`src/rtl/obstacle_manager_pkg.sv`:
```
// Shared game definitions used by the obstacle manager, AI controller and renderer.
package obstacle_manager_pkg;

    localparam int POS_W = 10;

    typedef enum logic [1:0] {
        ST_IDLE    = 2'd0,
        ST_RUN     = 2'd1,
        ST_CRASHED = 2'd2
    } game_state_t;

    localparam logic OBST_CACTUS = 1'b0;
    localparam logic OBST_BIRD   = 1'b1;

    localparam logic [15:0] LFSR_SEED = 16'hACE1;
    // Taps 16,14,13,11 expressed as a mask over bits [15:0].
    localparam logic [15:0] LFSR_TAPS = 16'hB400;

    function automatic logic [15:0] lfsr_next(input logic [15:0] v);
        return {v[14:0], ^(v & LFSR_TAPS)};
    endfunction

endpackage

```
`src/rtl/obstacle_manager_lfsr16.sv`:
```
// Free-running 16-bit Fibonacci LFSR; the seed is non-zero so it never locks up.
module lfsr16
    import obstacle_manager_pkg::*;
(
    input  logic        clk,
    input  logic        rst,
    output logic [15:0] value
);

    // Seed on reset, otherwise step once per clock.
    always_ff @(posedge clk) begin
        if (rst) begin
            value <= LFSR_SEED;
        end else begin
            value <= lfsr_next(value);
        end
    end

endmodule

```
`src/rtl/obstacle_manager.sv`:
```
// Spawns, scrolls and retires two obstacle slots; tracks score and scroll speed.
module obstacle_manager
    import obstacle_manager_pkg::*;
#(
    parameter int CONV        = 0,
    parameter int GEN_LINE    = 250,
    parameter int MIN_GAP     = 40,
    parameter int BASE_SPEED  = 1,
    parameter int MAX_SPEED   = 6,
    parameter int SPEED_SHIFT = 3
)(
    input  logic                  clk,
    input  logic                  rst,
    input  logic                  frame_tick,
    input  logic                  start,
    input  logic                  crash,
    output logic [POS_W-1:CONV]   obstacle1_pos,
    output logic [POS_W-1:CONV]   obstacle2_pos,
    output logic                  obstacle1_type,
    output logic                  obstacle2_type,
    output logic [9:0]            score,
    output logic                  running
);

    game_state_t      state_r;
    logic [POS_W-1:0] pos1_r, pos2_r;
    logic             type1_r, type2_r;
    logic [9:0]       score_r;
    logic [7:0]       timer_r;
    logic             running_r;

    logic [15:0]      lfsr_s;
    logic             lfsr_unused_s;

    logic             free1_s, free2_s, ret1_s, ret2_s;
    logic [9:0]       speed_sum_s;
    logic [3:0]       speed_s;
    logic [POS_W-1:0] speed_ext_s;
    logic [POS_W-1:0] pos1_nxt_s, pos2_nxt_s;
    logic             type1_nxt_s, type2_nxt_s;
    logic [7:0]       timer_nxt_s, reload_s;
    logic [9:0]       score_nxt_s;

    lfsr16 u_lfsr (
        .clk   (clk),
        .rst   (rst),
        .value (lfsr_s)
    );

    assign lfsr_unused_s = ^lfsr_s[15:7];

    // Speed from the score held at tick start, saturated at MAX_SPEED.
    always_comb begin
        speed_sum_s = 10'(BASE_SPEED) + (score_r >> SPEED_SHIFT);
        if (speed_sum_s > 10'(MAX_SPEED)) begin
            speed_s = 4'(MAX_SPEED);
        end else begin
            speed_s = speed_sum_s[3:0];
        end
        speed_ext_s = {6'd0, speed_s};
    end

    // Per-tick slot movement, retirement and spawn decision.
    always_comb begin
        free1_s     = (pos1_r == 10'd0);
        free2_s     = (pos2_r == 10'd0);
        ret1_s      = !free1_s && (pos1_r <= speed_ext_s);
        ret2_s      = !free2_s && (pos2_r <= speed_ext_s);
        reload_s    = 8'(MIN_GAP) + {2'b00, lfsr_s[6:1]};
        type1_nxt_s = type1_r;
        type2_nxt_s = type2_r;
        timer_nxt_s = timer_r;
        score_nxt_s = score_r + {9'd0, ret1_s} + {9'd0, ret2_s};

        if (free1_s || ret1_s) begin
            pos1_nxt_s = 10'd0;
        end else begin
            pos1_nxt_s = pos1_r - speed_ext_s;
        end
        if (free2_s || ret2_s) begin
            pos2_nxt_s = 10'd0;
        end else begin
            pos2_nxt_s = pos2_r - speed_ext_s;
        end

        // Only slots free at tick start may take a spawn; a blocked spawn retries next tick.
        if (timer_r != 8'd0) begin
            timer_nxt_s = timer_r - 8'd1;
        end else if (free1_s) begin
            pos1_nxt_s  = 10'(GEN_LINE);
            type1_nxt_s = lfsr_s[0];
            timer_nxt_s = reload_s;
        end else if (free2_s) begin
            pos2_nxt_s  = 10'(GEN_LINE);
            type2_nxt_s = lfsr_s[0];
            timer_nxt_s = reload_s;
        end else begin
            timer_nxt_s = timer_r;
        end
    end

    // Game FSM and all registered game state.
    always_ff @(posedge clk) begin
        if (rst) begin
            state_r   <= ST_IDLE;
            pos1_r    <= 10'd0;
            pos2_r    <= 10'd0;
            type1_r   <= OBST_CACTUS;
            type2_r   <= OBST_CACTUS;
            score_r   <= 10'd0;
            timer_r   <= 8'(MIN_GAP);
            running_r <= 1'b0;
        end else begin
            case (state_r)
                ST_IDLE: begin
                    if (start) begin
                        state_r   <= ST_RUN;
                        running_r <= 1'b1;
                    end
                end
                ST_RUN: begin
                    if (crash) begin
                        state_r   <= ST_CRASHED;
                        running_r <= 1'b0;
                    end else if (frame_tick) begin
                        pos1_r  <= pos1_nxt_s;
                        pos2_r  <= pos2_nxt_s;
                        type1_r <= type1_nxt_s;
                        type2_r <= type2_nxt_s;
                        score_r <= score_nxt_s;
                        timer_r <= timer_nxt_s;
                    end
                end
                ST_CRASHED: begin
                    if (start && !crash) begin
                        state_r   <= ST_RUN;
                        running_r <= 1'b1;
                        pos1_r    <= 10'd0;
                        pos2_r    <= 10'd0;
                        score_r   <= 10'd0;
                        timer_r   <= 8'(MIN_GAP);
                    end
                end
                default: begin
                    state_r   <= ST_IDLE;
                    running_r <= 1'b0;
                end
            endcase
        end
    end

    assign obstacle1_pos  = pos1_r[POS_W-1:CONV];
    assign obstacle2_pos  = pos2_r[POS_W-1:CONV];
    assign obstacle1_type = type1_r;
    assign obstacle2_type = type2_r;
    assign score          = score_r;
    assign running        = running_r;

endmodule

```
`config.mk`:
```
export PLATFORM = ihp-sg13g2
export DESIGN_NAME = obstacle_manager
export DESIGN_NICKNAME = d
export VERILOG_FILES = /design/src/rtl/obstacle_manager_pkg.sv /design/src/rtl/obstacle_manager_lfsr16.sv /design/src/rtl/obstacle_manager.sv
export SDC_FILE = /design/constraint.sdc
export NUM_CORES = 1
export LEC_CHECK = 0
export ABC_AREA = 1
export BUFFER_PORTS_ARGS = -buffer_cell sg13g2_buf_2
export CORE_MARGIN = 35
export CORE_UTILIZATION = 49
export DETAILED_ROUTE_END_ITERATION = 16
export PLACE_DENSITY_LB_ADDON = 0.15
export SETUP_SLACK_MARGIN = 0.4
export SYNTH_ARGS = -nofsm -noshare
export SYNTH_HDL_FRONTEND = slang
export SYNTH_SLANG_ARGS = --single-unit
```
`constraint.sdc`:
```
create_clock -name clk -period 2.4 [get_ports clk]
set_input_delay 0.48 -clock clk [delete_from_list [all_inputs] [get_ports clk]]
set_output_delay 0.48 -clock clk [all_outputs]
set_load 0.1 [all_outputs]
```
==> reports/results.txt, run 1 <==
The synthesized-area fraction occupied by ao, oa, aoi and oai cells is 14.04%. The checks that failed: fanout limit. In this run the count of I/O pins placed on the die edge is 38. The routed design could run at a clock period as short as 2.005 ns.

The clock insertion delay at the later pin of the skew report was 0.33 ns. The setup slack at placement came out at 0.4038 ns. The chip width is 177.7 µm, and the worst hold slack across all endpoints is 0.2616 ns. The count of standard-cell rows was 27; the worst reg2reg path depth was 20. The worst max-slew margin expressed relative to the limit is 85.99%. The worst hold path begins at u_lfsr.value[11]. The mapped netlist covers 5685 µm². In the post-route analysis, the smallest setup slack over all paths is 0.3949 ns. For this run, design rule violations remaining after detail routing come to 0. The tool flagged a number of max-cap violations equal to 0. The top flip-flop cell by instance count after synthesis is sg13g2_dfrbpq_1.

The part of the cycle the worst path needs works out to 83.54%. For the cell count after synthesis, the log shows 383. For the final setup TNS, the log shows 0 ns.

The slowest stage of the critical path belongs to the cell sg13g2_dfrbpq_2. In this run the standard cell core region covers 10970 µm². The initial detailed-routing violation count is 141, and the average instance area after synthesis is 14.84 µm².

At the end of routability-driven placement, the weighted congestion stood at 0.4872. Among the stages of the critical path, the cell type that occurs most often is sg13g2_nand3_1. The number of nets at the end of the flow came out at 529. The number of buffers on the longest clock path is 2. The logs give 0 for the total of endpoints with negative setup slack in the final report and 8.348 mm for the placed wire-length estimate. The sum of overflow across all layers after global routing was 0; the share of final-layout standard cells stronger than drive strength 1 was 18.99%.

The all-layer global routing usage was 4.766%; the multiplexer share of the synthesized area was 0%. In this design, the stage delay of the slowest critical-path cell is 0.20 ns. IR analysis of the VDD net gives a maximum drop of 4.937 mV. The sequential share of the synthesized area is 49.98%.

The endpoint with the worst hold slack is u_lfsr.value[12]. The static leakage is 267.2 nW. The transition time at the pin with the least slew margin is 0.3514 ns. The full die area is 31580 µm². The count of buffers added on input and output ports is 37. Once the floorplan was initialized, standard cells occupied 51.80% of the core. The run gives 0 as the antenna violation net count after detailed routing.

The dominant cell type by area after synthesis was sg13g2_dfrbpq_1. The overall via count from detail_route came out at 2871. After clock tree synthesis, the clock-pin slew on the worst setup and hold paths is 0.03 ns. Counting instances in the post-synthesis netlist gives the leading cell types as 59 x sg13g2_inv_1, 58 x sg13g2_dfrbpq_1, 42 x sg13g2_nand2_1, 38 x sg13g2_nor2_1, 35 x sg13g2_o21ai_1. Walking the worst path, the cells encountered are nor2_2 -> nand3_1 -> buf_4 -> inv_2 -> nand2_2 -> inv_2 -> nand2_2 -> a21oi_2 -> nor2_2 -> nor2b_2 -> nor2b_2 -> nor3_2 -> a21oi_2 -> nor2b_1 -> nand3_1 -> nor3_2 -> nand3_1 -> nand2_1 -> nand2_1 -> nor2b_1. Across the placement rows, the number of tap cells is 0.

Element type at the critical path start: a flop. The fraction of synthesized cell area in xor and xnor cells was 3.320%. Timing would allow up to 498.7 MHz.

The H-tree was split into 4 levels. The endpoint class of the critical path is a flop. Counting the buffers created by CTS gives 17. From bottom edge to top edge, the die measures 177.7 µm. The number of register bits inferred by synthesis is 58.

The count of warnings emitted by yosys was 1. At the worst endpoint, the required time is 2.61 ns. TritonCTS built the clock tree. After detailed routing, the number of vias per cell comes to 5.346.

The worst-case register-to-register setup slack is 0.39 ns, and the share of Yosys cell area claimed by the top area cell type is 49.98%. The max-fanout violation count came out at 1. After detailed routing, the average wire length per cell comes to 20.61 µm.

The cell depth of the worst hold path was 1; the global-route wire length before repair was 17.05 mm. Summing the areas of all and, or, nand and nor instances in the mapped netlist gives 25.73% of the synthesized area. The maximum number of pins on one net before global-route repair was 17; the maximum fanout count along the critical path was 4. Number of optimization iterations in the first detailed-route pass: 4. The tools report the end of the worst register-to-register path as score[9].

Setup repair after global routing could not meet its margin everywhere. Number of antenna violations at the first check in global routing: 0. After synthesis, the largest family of logic cells by area is simple AND/OR/NAND/NOR gates.

By area the synthesized netlist is led by sg13g2_dfrbpq_1 50%, sg13g2_inv_1 5.6%, sg13g2_o21ai_1 5.6%, sg13g2_nand2_1 5.4%, sg13g2_nor2_1 4.9%. The startpoint identified for the worst register-to-register timing path is score[6]. The most common cell in the synthesized netlist is sg13g2_inv_1. Data arrives at the worst endpoint at 2.21 ns. The clock root buffer was sg13g2_buf_4. The run finished, with violations left. Number of fillers in the final layout: 595. The tools report the via count of the first global-routing pass as 2808. The total inserted antenna cells came out at 0. The power per cell area came out at 343.1 nW/µm². The max-slew violation total from the final report was 0. The worst setup path is of the flop to flop kind. The run gives 11.07 mm as the post-detailed-routing wire length. From synthesis to final layout, the design area changed by 26.52%.

The worst hold path class was flop to flop. Counting every sink on the clock net gives 58. The number of unique standard cell types used by synthesis came out at 28.

The logs give 0 for the final hold violation count and 0.004174 ns for the worst clock skew.
## registers in the layout (all words and copies together), names as in the netlist
signal	count
obstacle1_pos	10
running	1
timer_r	8
state_r	1
obstacle1_type	1
obstacle2_pos	10
obstacle2_type	1
u_lfsr.value	16
score	10
## per-stage QoR
step	util, %	power, mW	cells	area (µm²)
after detailed placement	59.14	1.621	483	6490
after floorplan	-	1.563	440	6111
final	65.54	2.468	537	7192
after global placement	59.14	1.617	483	6490
after CTS	63.74	2.481	516	6995
after global routing	65.54	2.568	537	7192
## report_power, final
group / internal, mW / switching (mW)
clock network: 0.550 / 0.300
logic: 0.0737 / 0.187
registers: 1.34 / 0.0160
total: 1.96 / 0.504
## worst max-delay path by stage
stage	start	to	slack [ns]	cells after the start
after global routing	score[9]	score[9]	0.21	20
final	score[6]	score[9]	0.39	20
after floorplan	score[5]	score[8]	0.50	17
after CTS	score[3]	score[8]	0.40	16
after global placement	score[3]	score[8]	0.42	17
after detailed placement	score[8]	score[8]	0.40	19
## kinds of logic after synthesis
| kind of cell | Yosys count |
|---|---|
| buffers and inverters | 68 |
| and+or+nand+nor | 165 |
| DFF | 58 |
| xor gates and xnor gates | 13 |
| other | 1 |
| AOI/OAI and AO/OA | 78 |
## cells in the final DEF (no fill, tap or decap), types with 15 or more instances in the layout
| master | synthesis | routed |
|---|---|---|
| sg13g2_a21oi_1 | 25 | 24 |
| sg13g2_buf_1 | 6 | 42 |
| sg13g2_buf_2 | 0 | 37 |
| sg13g2_buf_8 | 0 | 16 |
| sg13g2_dfrbpq_1 | 58 | 51 |
| sg13g2_inv_1 | 59 | 65 |
| sg13g2_nand2_1 | 42 | 37 |
| sg13g2_nor2_1 | 38 | 36 |
| sg13g2_nor3_1 | 17 | 15 |
| sg13g2_o21ai_1 | 35 | 35 |
| sg13g2_tiehi | 1 | 58 |
## layout make-up
class | count | area [µm²] | area share, %
multi-input combinational | 256 | 2495 | 34.69
timing repair buffer | 71 | 589.7 | 8.199
sequential | 58 | 2854 | 39.68
tie | 58 | 420.9 | 5.853
clock buffer | 26 | 457.2 | 6.357
inverter | 62 | 342.9 | 4.768
clock inverter | 6 | 32.66 | 0.4541
## what timing repair did
item	CTS	global route
endpoints found under the hold margin	0	0
setup buffers	1	21
hold buffers	0	0
gates resized for setup	0	10
setup endpoints to repair	1	23
pin swaps	1	10
## routing by layer
layer	GRT usage (%)	routed length, µm	vias up
Metal1	-	-	1541
Metal2	12.25	6112	1267
Metal3	7.284	4663	63
Metal4	0.05594	291	0
Metal5	0	0	-
## critical path: cells and delay by family, from the launching register on
| family | cells | cell delay, ns |
|---|---|---|
| simple gates | 15 | 1.29 |
| flops | 1 | 0.20 |
| compound gates | 2 | 0.20 |
| buf+inv | 3 | 0.19 |
Note: power is estimated with default switching activity, not from simulation.
==> run 2, diff against run 1 <==
Settings changed: ABC_AREA 1 to 0.
Clock period 2.4 ns to 1.85 ns, I/O delays scaled along.
==> reports/results.txt, run 2 <==
The run finished, with violations left. Failing checks: fanout limit (unchanged). The switching portion of total power works out to 22.17% (was 20.41%).

The critical path class is flop to flop (unchanged). The final instance area is 8684 µm² (was 7192 µm²). The tools report the relative contribution of sequential cells to total power as 52.3% (was 54.9%). The tools report the max-slew violation total from the final report as 0 (unchanged). For the routability congestion estimate from global placement, the log shows 0.4715 (was 0.4872). Maximum number of pins on one net before global-route repair: 17 (unchanged).

Synth top area cells: sg13g2_dfrbpq_1 45%, sg13g2_o21ai_1 6.5%, sg13g2_a21oi_1 5.9%, sg13g2_nor2_1 4.6%, sg13g2_nand2_1 3.0% (was sg13g2_dfrbpq_1 50%, sg13g2_inv_1 5.6%, sg13g2_o21ai_1 5.6%, sg13g2_nand2_1 5.4%, sg13g2_nor2_1 4.9%). Post-synthesis cell area: 6310 µm² (was 5685 µm²). The maximum fanout count along the critical path was 8 (was 4); the part of the cycle the worst path needs was 95.98% (was 83.54%). Number of remaining DRC errors: 0 (unchanged). The fmax is 563.2 MHz (was 498.7 MHz), and the worst max-slew margin expressed relative to the limit is 84.81% (was 85.99%). Static leakage: 287.8 nW (was 267.2 nW). Top flip-flop cell by instance count after synthesis: sg13g2_dfrbpq_1 (unchanged). The final critical path time including I/O delays and setup was 1.776 ns (was 2.005 ns). The power per cell area came out at 391.7 nW/µm² (was 343.1 nW/µm²). The run gives 2.647 mW (was 1.964 mW) as the internal power summed over all cells.

Commonest cells after routing, fill and taps aside: 110 x sg13g2_buf_1, 58 x sg13g2_tiehi, 53 x sg13g2_buf_2, 45 x sg13g2_o21ai_1, 33 x sg13g2_dfrbpq_1 (was 65 x sg13g2_inv_1, 58 x sg13g2_tiehi, 51 x sg13g2_dfrbpq_1, 42 x sg13g2_buf_1). Largest stage delay on the critical path: 0.28 ns (was 0.20 ns). The number of buffers on the longest clock path was 2 (unchanged); the final hold violation count was 0 (unchanged). Worst hold path class: input port to flop (was flop to flop). Endpoint class of the critical path: a flop (unchanged). The clock-pin slew of the registers on the worst-case setup and hold paths was 0.03 ns (about the same). The overall via count from detail_route is 3695 (was 2871).

The transition time at the pin with the least slew margin was 0.3810 ns (was 0.3514 ns); the required time of the critical path was 2.06 ns (was 2.61 ns). TritonCTS built the clock tree. The tools report the endpoint arrival time on the critical path as 1.98 ns (was 2.21 ns).

The tools report the max-fanout violation count as 1 (unchanged). The most common cell type on the critical path was sg13g2_o21ai_1 (was sg13g2_nand3_1). The full die area came out at 33670 µm² (was 31580 µm²). The cell depth of the worst hold path works out to 2 (was 1).

Antenna violation net count after detailed routing: 0 (unchanged). The tools report the clock network fraction of design power as 32.4% (was 34.5%). The largest register by flop count is u_lfsr.value (unchanged). The number of optimization iterations in the first detailed-route pass is 4 (unchanged). The tap cell instance count came out at 0 (unchanged). The run gives 17 (unchanged) as the total clock buffers created by CTS. The routed length per placed instance is 22.38 µm (was 20.61 µm), and the cell count after synthesis is 419 (was 383). The number of buffer and inverter instances along the worst setup path works out to 2 (was 3). The via count of the first global-routing pass came out at 3525 (was 2808). The vertical extent of the die is 183.5 µm (was 177.7 µm), and the instance count on the critical path is 11 (was 20). The run gives 29 (was 27) as the count of standard-cell rows. The dominant cell type by area after synthesis is sg13g2_dfrbpq_1 (unchanged). The proportion of power drawn by combinational gates is 15.3% (was 10.6%), and the overall power consumption is 3.401 mW (was 2.468 mW). The number of I/O pins was 38 (unchanged). The count of warnings emitted by yosys is 1 (unchanged). The most instantiated library cell after synthesis is sg13g2_dfrbpq_1 (was sg13g2_inv_1).

The number of flip-flops under the largest register name works out to 16 (unchanged). The run gives 0 (unchanged) as the total of endpoints with negative setup slack in the final report. Critical-path cell with the highest stage delay: sg13g2_or4_2 (was sg13g2_dfrbpq_2). The tools report the net switching component of the power as 0.7540 mW (was 0.5037 mW). The clock root buffer is sg13g2_buf_4 (unchanged). The post-place instance area is 7298 µm² (was 6490 µm²), and the setup slack of the critical path after layout is 0.07436 ns (was 0.3949 ns).

The average instance area after synthesis is 15.06 µm² (was 14.84 µm²), and the area used by multi-input combinational logic is 3458 µm² (was 2495 µm²). Commonest cells in the synthesized netlist: 58 x sg13g2_dfrbpq_1, 45 x sg13g2_o21ai_1, 41 x sg13g2_a21oi_1, 40 x sg13g2_nor2_1, 26 x sg13g2_nand2_1 (was 59 x sg13g2_inv_1, 58 x sg13g2_dfrbpq_1, 42 x sg13g2_nand2_1, 38 x sg13g2_nor2_1, 35 x sg13g2_o21ai_1). The most common cell after layout, fill and taps aside was sg13g2_buf_1 (was sg13g2_inv_1).

The setup slack at placement was 0.0004489 ns (was 0.4038 ns); the number of register bits inferred by synthesis was 58 (unchanged). The starting density of the core came out at 50.82% (was 51.80%). The run gives 5.304 mV (was 4.937 mV) as the worst voltage drop across the vdd grid. The post-detailed-routing wire length was 14.44 mm (was 11.07 mm); the clock sink total was 58 (unchanged). The global-route wire length before repair was 22.09 mm (was 17.05 mm); the area taken by flip-flops and latches was 2887 µm² (was 2854 µm²). The H-tree level count is 4 (unchanged). The worst-case register-to-register setup slack is 0.07 ns (was 0.39 ns), and the share of Yosys cell area claimed by the top area cell type is 45.03% (was 49.98%). Number of fillers in the final layout: 608 (was 595). The placed wire-length estimate came out at 10.24 mm (was 8.348 mm).

Clock insertion delay at the later pin of the skew report: 0.34 ns (was 0.33 ns). The chip width works out to 183.5 µm (was 177.7 µm). The run gives 0 (unchanged) as the number of antenna violations at the first check in global routing. Sequential share of the synthesized area: 45.03% (was 49.98%). Setup repair after global routing could not meet its margin everywhere. The all-layer global routing usage was 5.662% (was 4.766%); the initial detailed-routing violation count was 195 (was 141). For the standard cell core area, the log shows 12420 µm² (was 10970 µm²).

Number of nets at the end of the flow: 638 (was 529). Sequence of cells on the critical path: or4_2 -> buf_8 -> nor4_2 -> o21ai_1 -> a22oi_1 -> o21ai_1 -> nor2_2 -> o21ai_1 -> buf_2 -> or3_2 -> a21oi_2 (was nor2_2 -> nand3_1 -> buf_4 -> inv_2 -> nand2_2 -> inv_2 -> nand2_2 -> a21oi_2 -> nor2_2 -> nor2b_2 -> nor2b_2 -> nor3_2 -> a21oi_2 -> nor2b_1 -> nand3_1 -> nor3_2 -> nand3_1 -> nand2_1 -> nand2_1 -> nor2b_1). The sum of overflow across all layers after global routing is 0 (unchanged), and the total inserted antenna cells is 0 (unchanged). The port buffer count was 37 (unchanged). The cell type group with the largest total delay on the critical path was simple AND/OR/NAND/NOR gates (unchanged). The worst clock skew is 0.007042 ns (was 0.004174 ns). The count of max-cap constraint violations was 0 (unchanged).

The element type at the critical path start is a flop (unchanged). The number of vias per cell after detailed routing works out to 5.729 (was 5.346). Worst reg2reg path depth: 11 (was 20). The share of final-layout standard cells stronger than drive strength 1 works out to 26.82% (was 18.99%). The signed area change from the synthesized netlist to the final layout was 37.61% (was 26.52%).

The number of unique standard cell types used by synthesis was 36 (was 28).
[run 2: worst paths after layout]
path	start	endpoint
setup reg to reg	score[6]	score[9]
hold / removal	rst	obstacle1_type
setup / recovery	score[6]	score[9]
hold reg to reg	u_lfsr.value[7]	u_lfsr.value[8]
[run 2: cells by family after synthesis]
kind of cell / Yosys count / share of synthesized area, %
simple gates: 186 / 27.17
compound gates: 123 / 19.98
flops: 58 / 45.03
buf+inv: 39 / 4.888
xor+xnor: 11 / 2.530
mux: 1 / 0.2875
other cells: 1 / 0.1150
[run 2: power groups by stage]
stage	Sequential [mW]	Clock (mW)	Combinational, mW
3_5_place_dp	1.79	0	0.415
6_report	1.78	1.10	0.520
4_1_cts	1.78	1.12	0.467
2_1_floorplan	1.86	0	0.245
5_1_grt	1.78	1.19	0.563
3_3_place_gp	1.79	0	0.408
[run 2: stage by stage]
step	cells	TNS [ns]	util [%]	hold slack, ns
after floorplan	476	-0.1700	-	0.2464
after global placement	538	0	58.77	0.2518
after CTS	629	0	67.59	0.1897
after detailed placement	538	0	58.77	0.2562
final	645	0	69.93	0.2034
after global routing	645	-0.2138	69.93	0.1862
[run 2: repair_timing]
action                                 in CTS  in global routing
setup buffers                              60                 16
pin swaps                                  31                 32
endpoints found under the hold margin       0                  0
setup endpoints to repair                  38                 40
hold buffers                                0                  0
gates resized for setup                    34                 31
[run 2: cell type report]
type	instances	area share, %
Clock buffer	25	5.182
Clock inverter	6	0.3761
Inverter	16	1.045
Multi-Input combinational cell	321	39.82
Sequential cell	58	33.24
Tie cell	58	4.847
Timing Repair Buffer	161	15.48
[run 2: layer usage]
metal   track usage (%)  wire length (µm)
Metal3            7.786              5499
Metal2            15.50              8066
Metal4           0.1939               861
Metal5                0                 7
==> run 3, diff against run 2 <==
Settings changed: MAX_ROUTING_LAYER set to Metal4.
==> reports/results.txt, run 3 (synthesis results as in run 2) <==
The run gives 3.406 mW (was 3.401 mW) as the overall power consumption. The logs give 4 (unchanged) for the H-tree level count and 3547 (was 3525) for the via count of the first global-routing pass. The maximum fanout count along the critical path is 8 (unchanged), and the sum of overflow across all layers after global routing is 0 (unchanged).

The overall via count from detail_route is 3676 (was 3695), and the total clock buffers created by CTS is 17 (unchanged). Setup repair after global routing could not meet its margin everywhere. The element type at the critical path start was a flop (unchanged). The all-layer global routing usage came out at 7.828% (was 5.662%). The run gives 50.82% (unchanged) as the starting density of the core.

The worst hold path class is input port to flop (unchanged). The clock-pin slew of the registers on the worst-case setup and hold paths is 0.03 ns (about the same), and the count of hold buffers inserted by post-cts repair is 0 (unchanged). For the final setup TNS, the log shows 0 ns (unchanged). The part of the cycle the worst path needs works out to 95.11% (was 95.98%). The vertical extent of the die is 183.5 µm (unchanged), and the antenna violation net count after detailed routing is 0 (unchanged). The tools report the number of I/O pins as 38 (unchanged). The transition time at the pin with the least slew margin works out to 0.3818 ns (was 0.3810 ns). The standard cell core area is 12420 µm² (unchanged), and the port buffer count is 37 (unchanged). The count of standard-cell rows came out at 29 (unchanged). The global-route wire length before repair was 22.18 mm (was 22.09 mm); the signed area change from the synthesized netlist to the final layout was 37.52% (was 37.61%).

The number of remaining DRC errors is 0 (unchanged). The number of nets at the end of the flow came out at 636 (was 638). Largest register by flop count: u_lfsr.value (unchanged). TritonCTS built the clock tree. The required time of the critical path is 2.06 ns (about the same), and the static leakage is 288.3 nW (was 287.8 nW).

The run gives 0 (unchanged) as the total inserted antenna cells. The run gives 4 (unchanged) as the number of optimization iterations in the first detailed-route pass. The worst hold slack across all endpoints was 0.2027 ns (was 0.2034 ns); the full die area was 33670 µm² (unchanged).

The tools report the clock root buffer as sg13g2_buf_4 (unchanged). The share of final-layout standard cells stronger than drive strength 1 is 27.53% (was 26.82%), and the final critical path time including I/O delays and setup is 1.760 ns (was 1.776 ns). The logs give 0 (unchanged) for the final hold violation count and 0 (unchanged) for the total of endpoints with negative setup slack in the final report.

The tools report the clock insertion delay at the later pin of the skew report as 0.34 ns (about the same). The most common cell after layout, fill and taps aside is sg13g2_buf_1 (unchanged). Commonest cells after routing, fill and taps aside: 105 x sg13g2_buf_1, 58 x sg13g2_tiehi, 56 x sg13g2_buf_2, 45 x sg13g2_o21ai_1, 33 x sg13g2_dfrbpq_1 (was 110 x sg13g2_buf_1, 58 x sg13g2_tiehi, 53 x sg13g2_buf_2, 45 x sg13g2_o21ai_1, 33 x sg13g2_dfrbpq_1). The worst clock skew was 0.007293 ns (was 0.007042 ns). Number of buffers on the longest clock path: 2 (unchanged). The number of flip-flops under the largest register name is 16 (unchanged).

The run finished, with violations left. Failing checks: fanout limit (unchanged). Critical path class: flop to flop (unchanged).

The tap cell instance count is 0 (unchanged). The worst voltage drop across the vdd grid came out at 5.303 mV (was 5.304 mV). The tools report the fmax as 568.3 MHz (was 563.2 MHz). The routed length per placed instance is 22.77 µm (was 22.38 µm), and the maximum number of pins on one net before global-route repair is 17 (unchanged). The power per cell area came out at 392.5 nW/µm² (was 391.7 nW/µm²).

The chip width is 183.5 µm (unchanged), and the worst max-slew margin expressed relative to the limit is 84.77% (was 84.81%). The count of max-cap constraint violations is 0 (unchanged), and the number of antenna violations at the first check in global routing is 0 (unchanged). The initial detailed-routing violation count was 191 (was 195); the max-fanout violation count was 1 (unchanged).

Post-detailed-routing wire length: 14.64 mm (was 14.44 mm). The run gives 0.5780 (was 0.4715) as the routability congestion estimate from global placement. The endpoint arrival time on the critical path is 1.97 ns (was 1.98 ns), and the placed wire-length estimate is 10.24 mm (unchanged). The clock sink total came out at 58 (unchanged). Endpoint class of the critical path: a flop (unchanged). The number of vias per cell after detailed routing came out at 5.717 (was 5.729). The max-slew violation total from the final report is 0 (unchanged).
[run 3: cell types whose count changed in the layout (fill, tap and decap cells not counted)]
cell,delta
sg13g2_buf_2,+3
sg13g2_buf_1,-5
sg13g2_nor2_2,+1
sg13g2_nor2_1,-1
[run 3: critical path: stages (launching register included)]
cell,delay [ns]
sg13g2_dfrbpq_2,0.20
sg13g2_or4_2,0.28
sg13g2_buf_8,0.10
sg13g2_nor4_2,0.10
sg13g2_o21ai_1,0.09
sg13g2_a22oi_1,0.13
sg13g2_o21ai_1,0.16
sg13g2_nor2_2,0.10
sg13g2_o21ai_1,0.10
sg13g2_buf_2,0.13
sg13g2_or3_2,0.19
sg13g2_a21oi_2,0.07
[run 3: stage by stage]
step / util (%) / std cells / instance area (µm²) / setup WS (ns)
floorplan: - / 476 / 6831 / -0.02947
global placement: 58.77 / 538 / 7298 / 0.1053
detailed placement: 58.77 / 538 / 7298 / 0.0004489
CTS: 67.59 / 629 / 8393 / 0.1324
global route: 69.89 / 643 / 8678 / -0.04137
finish: 69.89 / 643 / 8678 / 0.09042
[run 3: area by class of cell]
cell class / instances / area, µm²
inverters: 16 / 90.72
repair buffers: 159 / 1335
clock buffers: 25 / 450.0
fillers: 608 / 3739
multi-input cells: 321 / 3462
tie cells: 58 / 420.9
clock inverters: 6 / 32.66
flip-flops and latches: 58 / 2887
[run 3: routing by layer]
layer / vias up / track usage, % / wire length (µm)
Metal1: 1906 / - / -
Metal3: 141 / 7.817 / 5535
Metal5: - / - / 0
Metal2: 1629 / 15.43 / 8091
Metal4: 0 / 0.2457 / 1011
[run 3: worst paths after layout]
kind / start / to / slack (ns) / cells past startpoint
worst min-delay path: rst / obstacle1_type / 0.20 / 2
worst max-delay path: score[6] / score[6] / 0.09 / 11
worst min register to register: u_lfsr.value[7] / u_lfsr.value[8] / 0.26 / 1
worst max register to register: score[6] / score[6] / 0.09 / 11
[run 3: timing repair]
item,4_1_cts,5_1_grt
setup buffers,60,14
setup endpoints to repair,38,40
resized for setup,34,35
endpoints found under the hold margin,0,0
pin swaps,31,31
[run 3: power by group]
group	switching (mW)	internal, mW
clock	0.393	0.709
combinational	0.333	0.192
sequential	0.0301	1.75
total	0.756	2.65
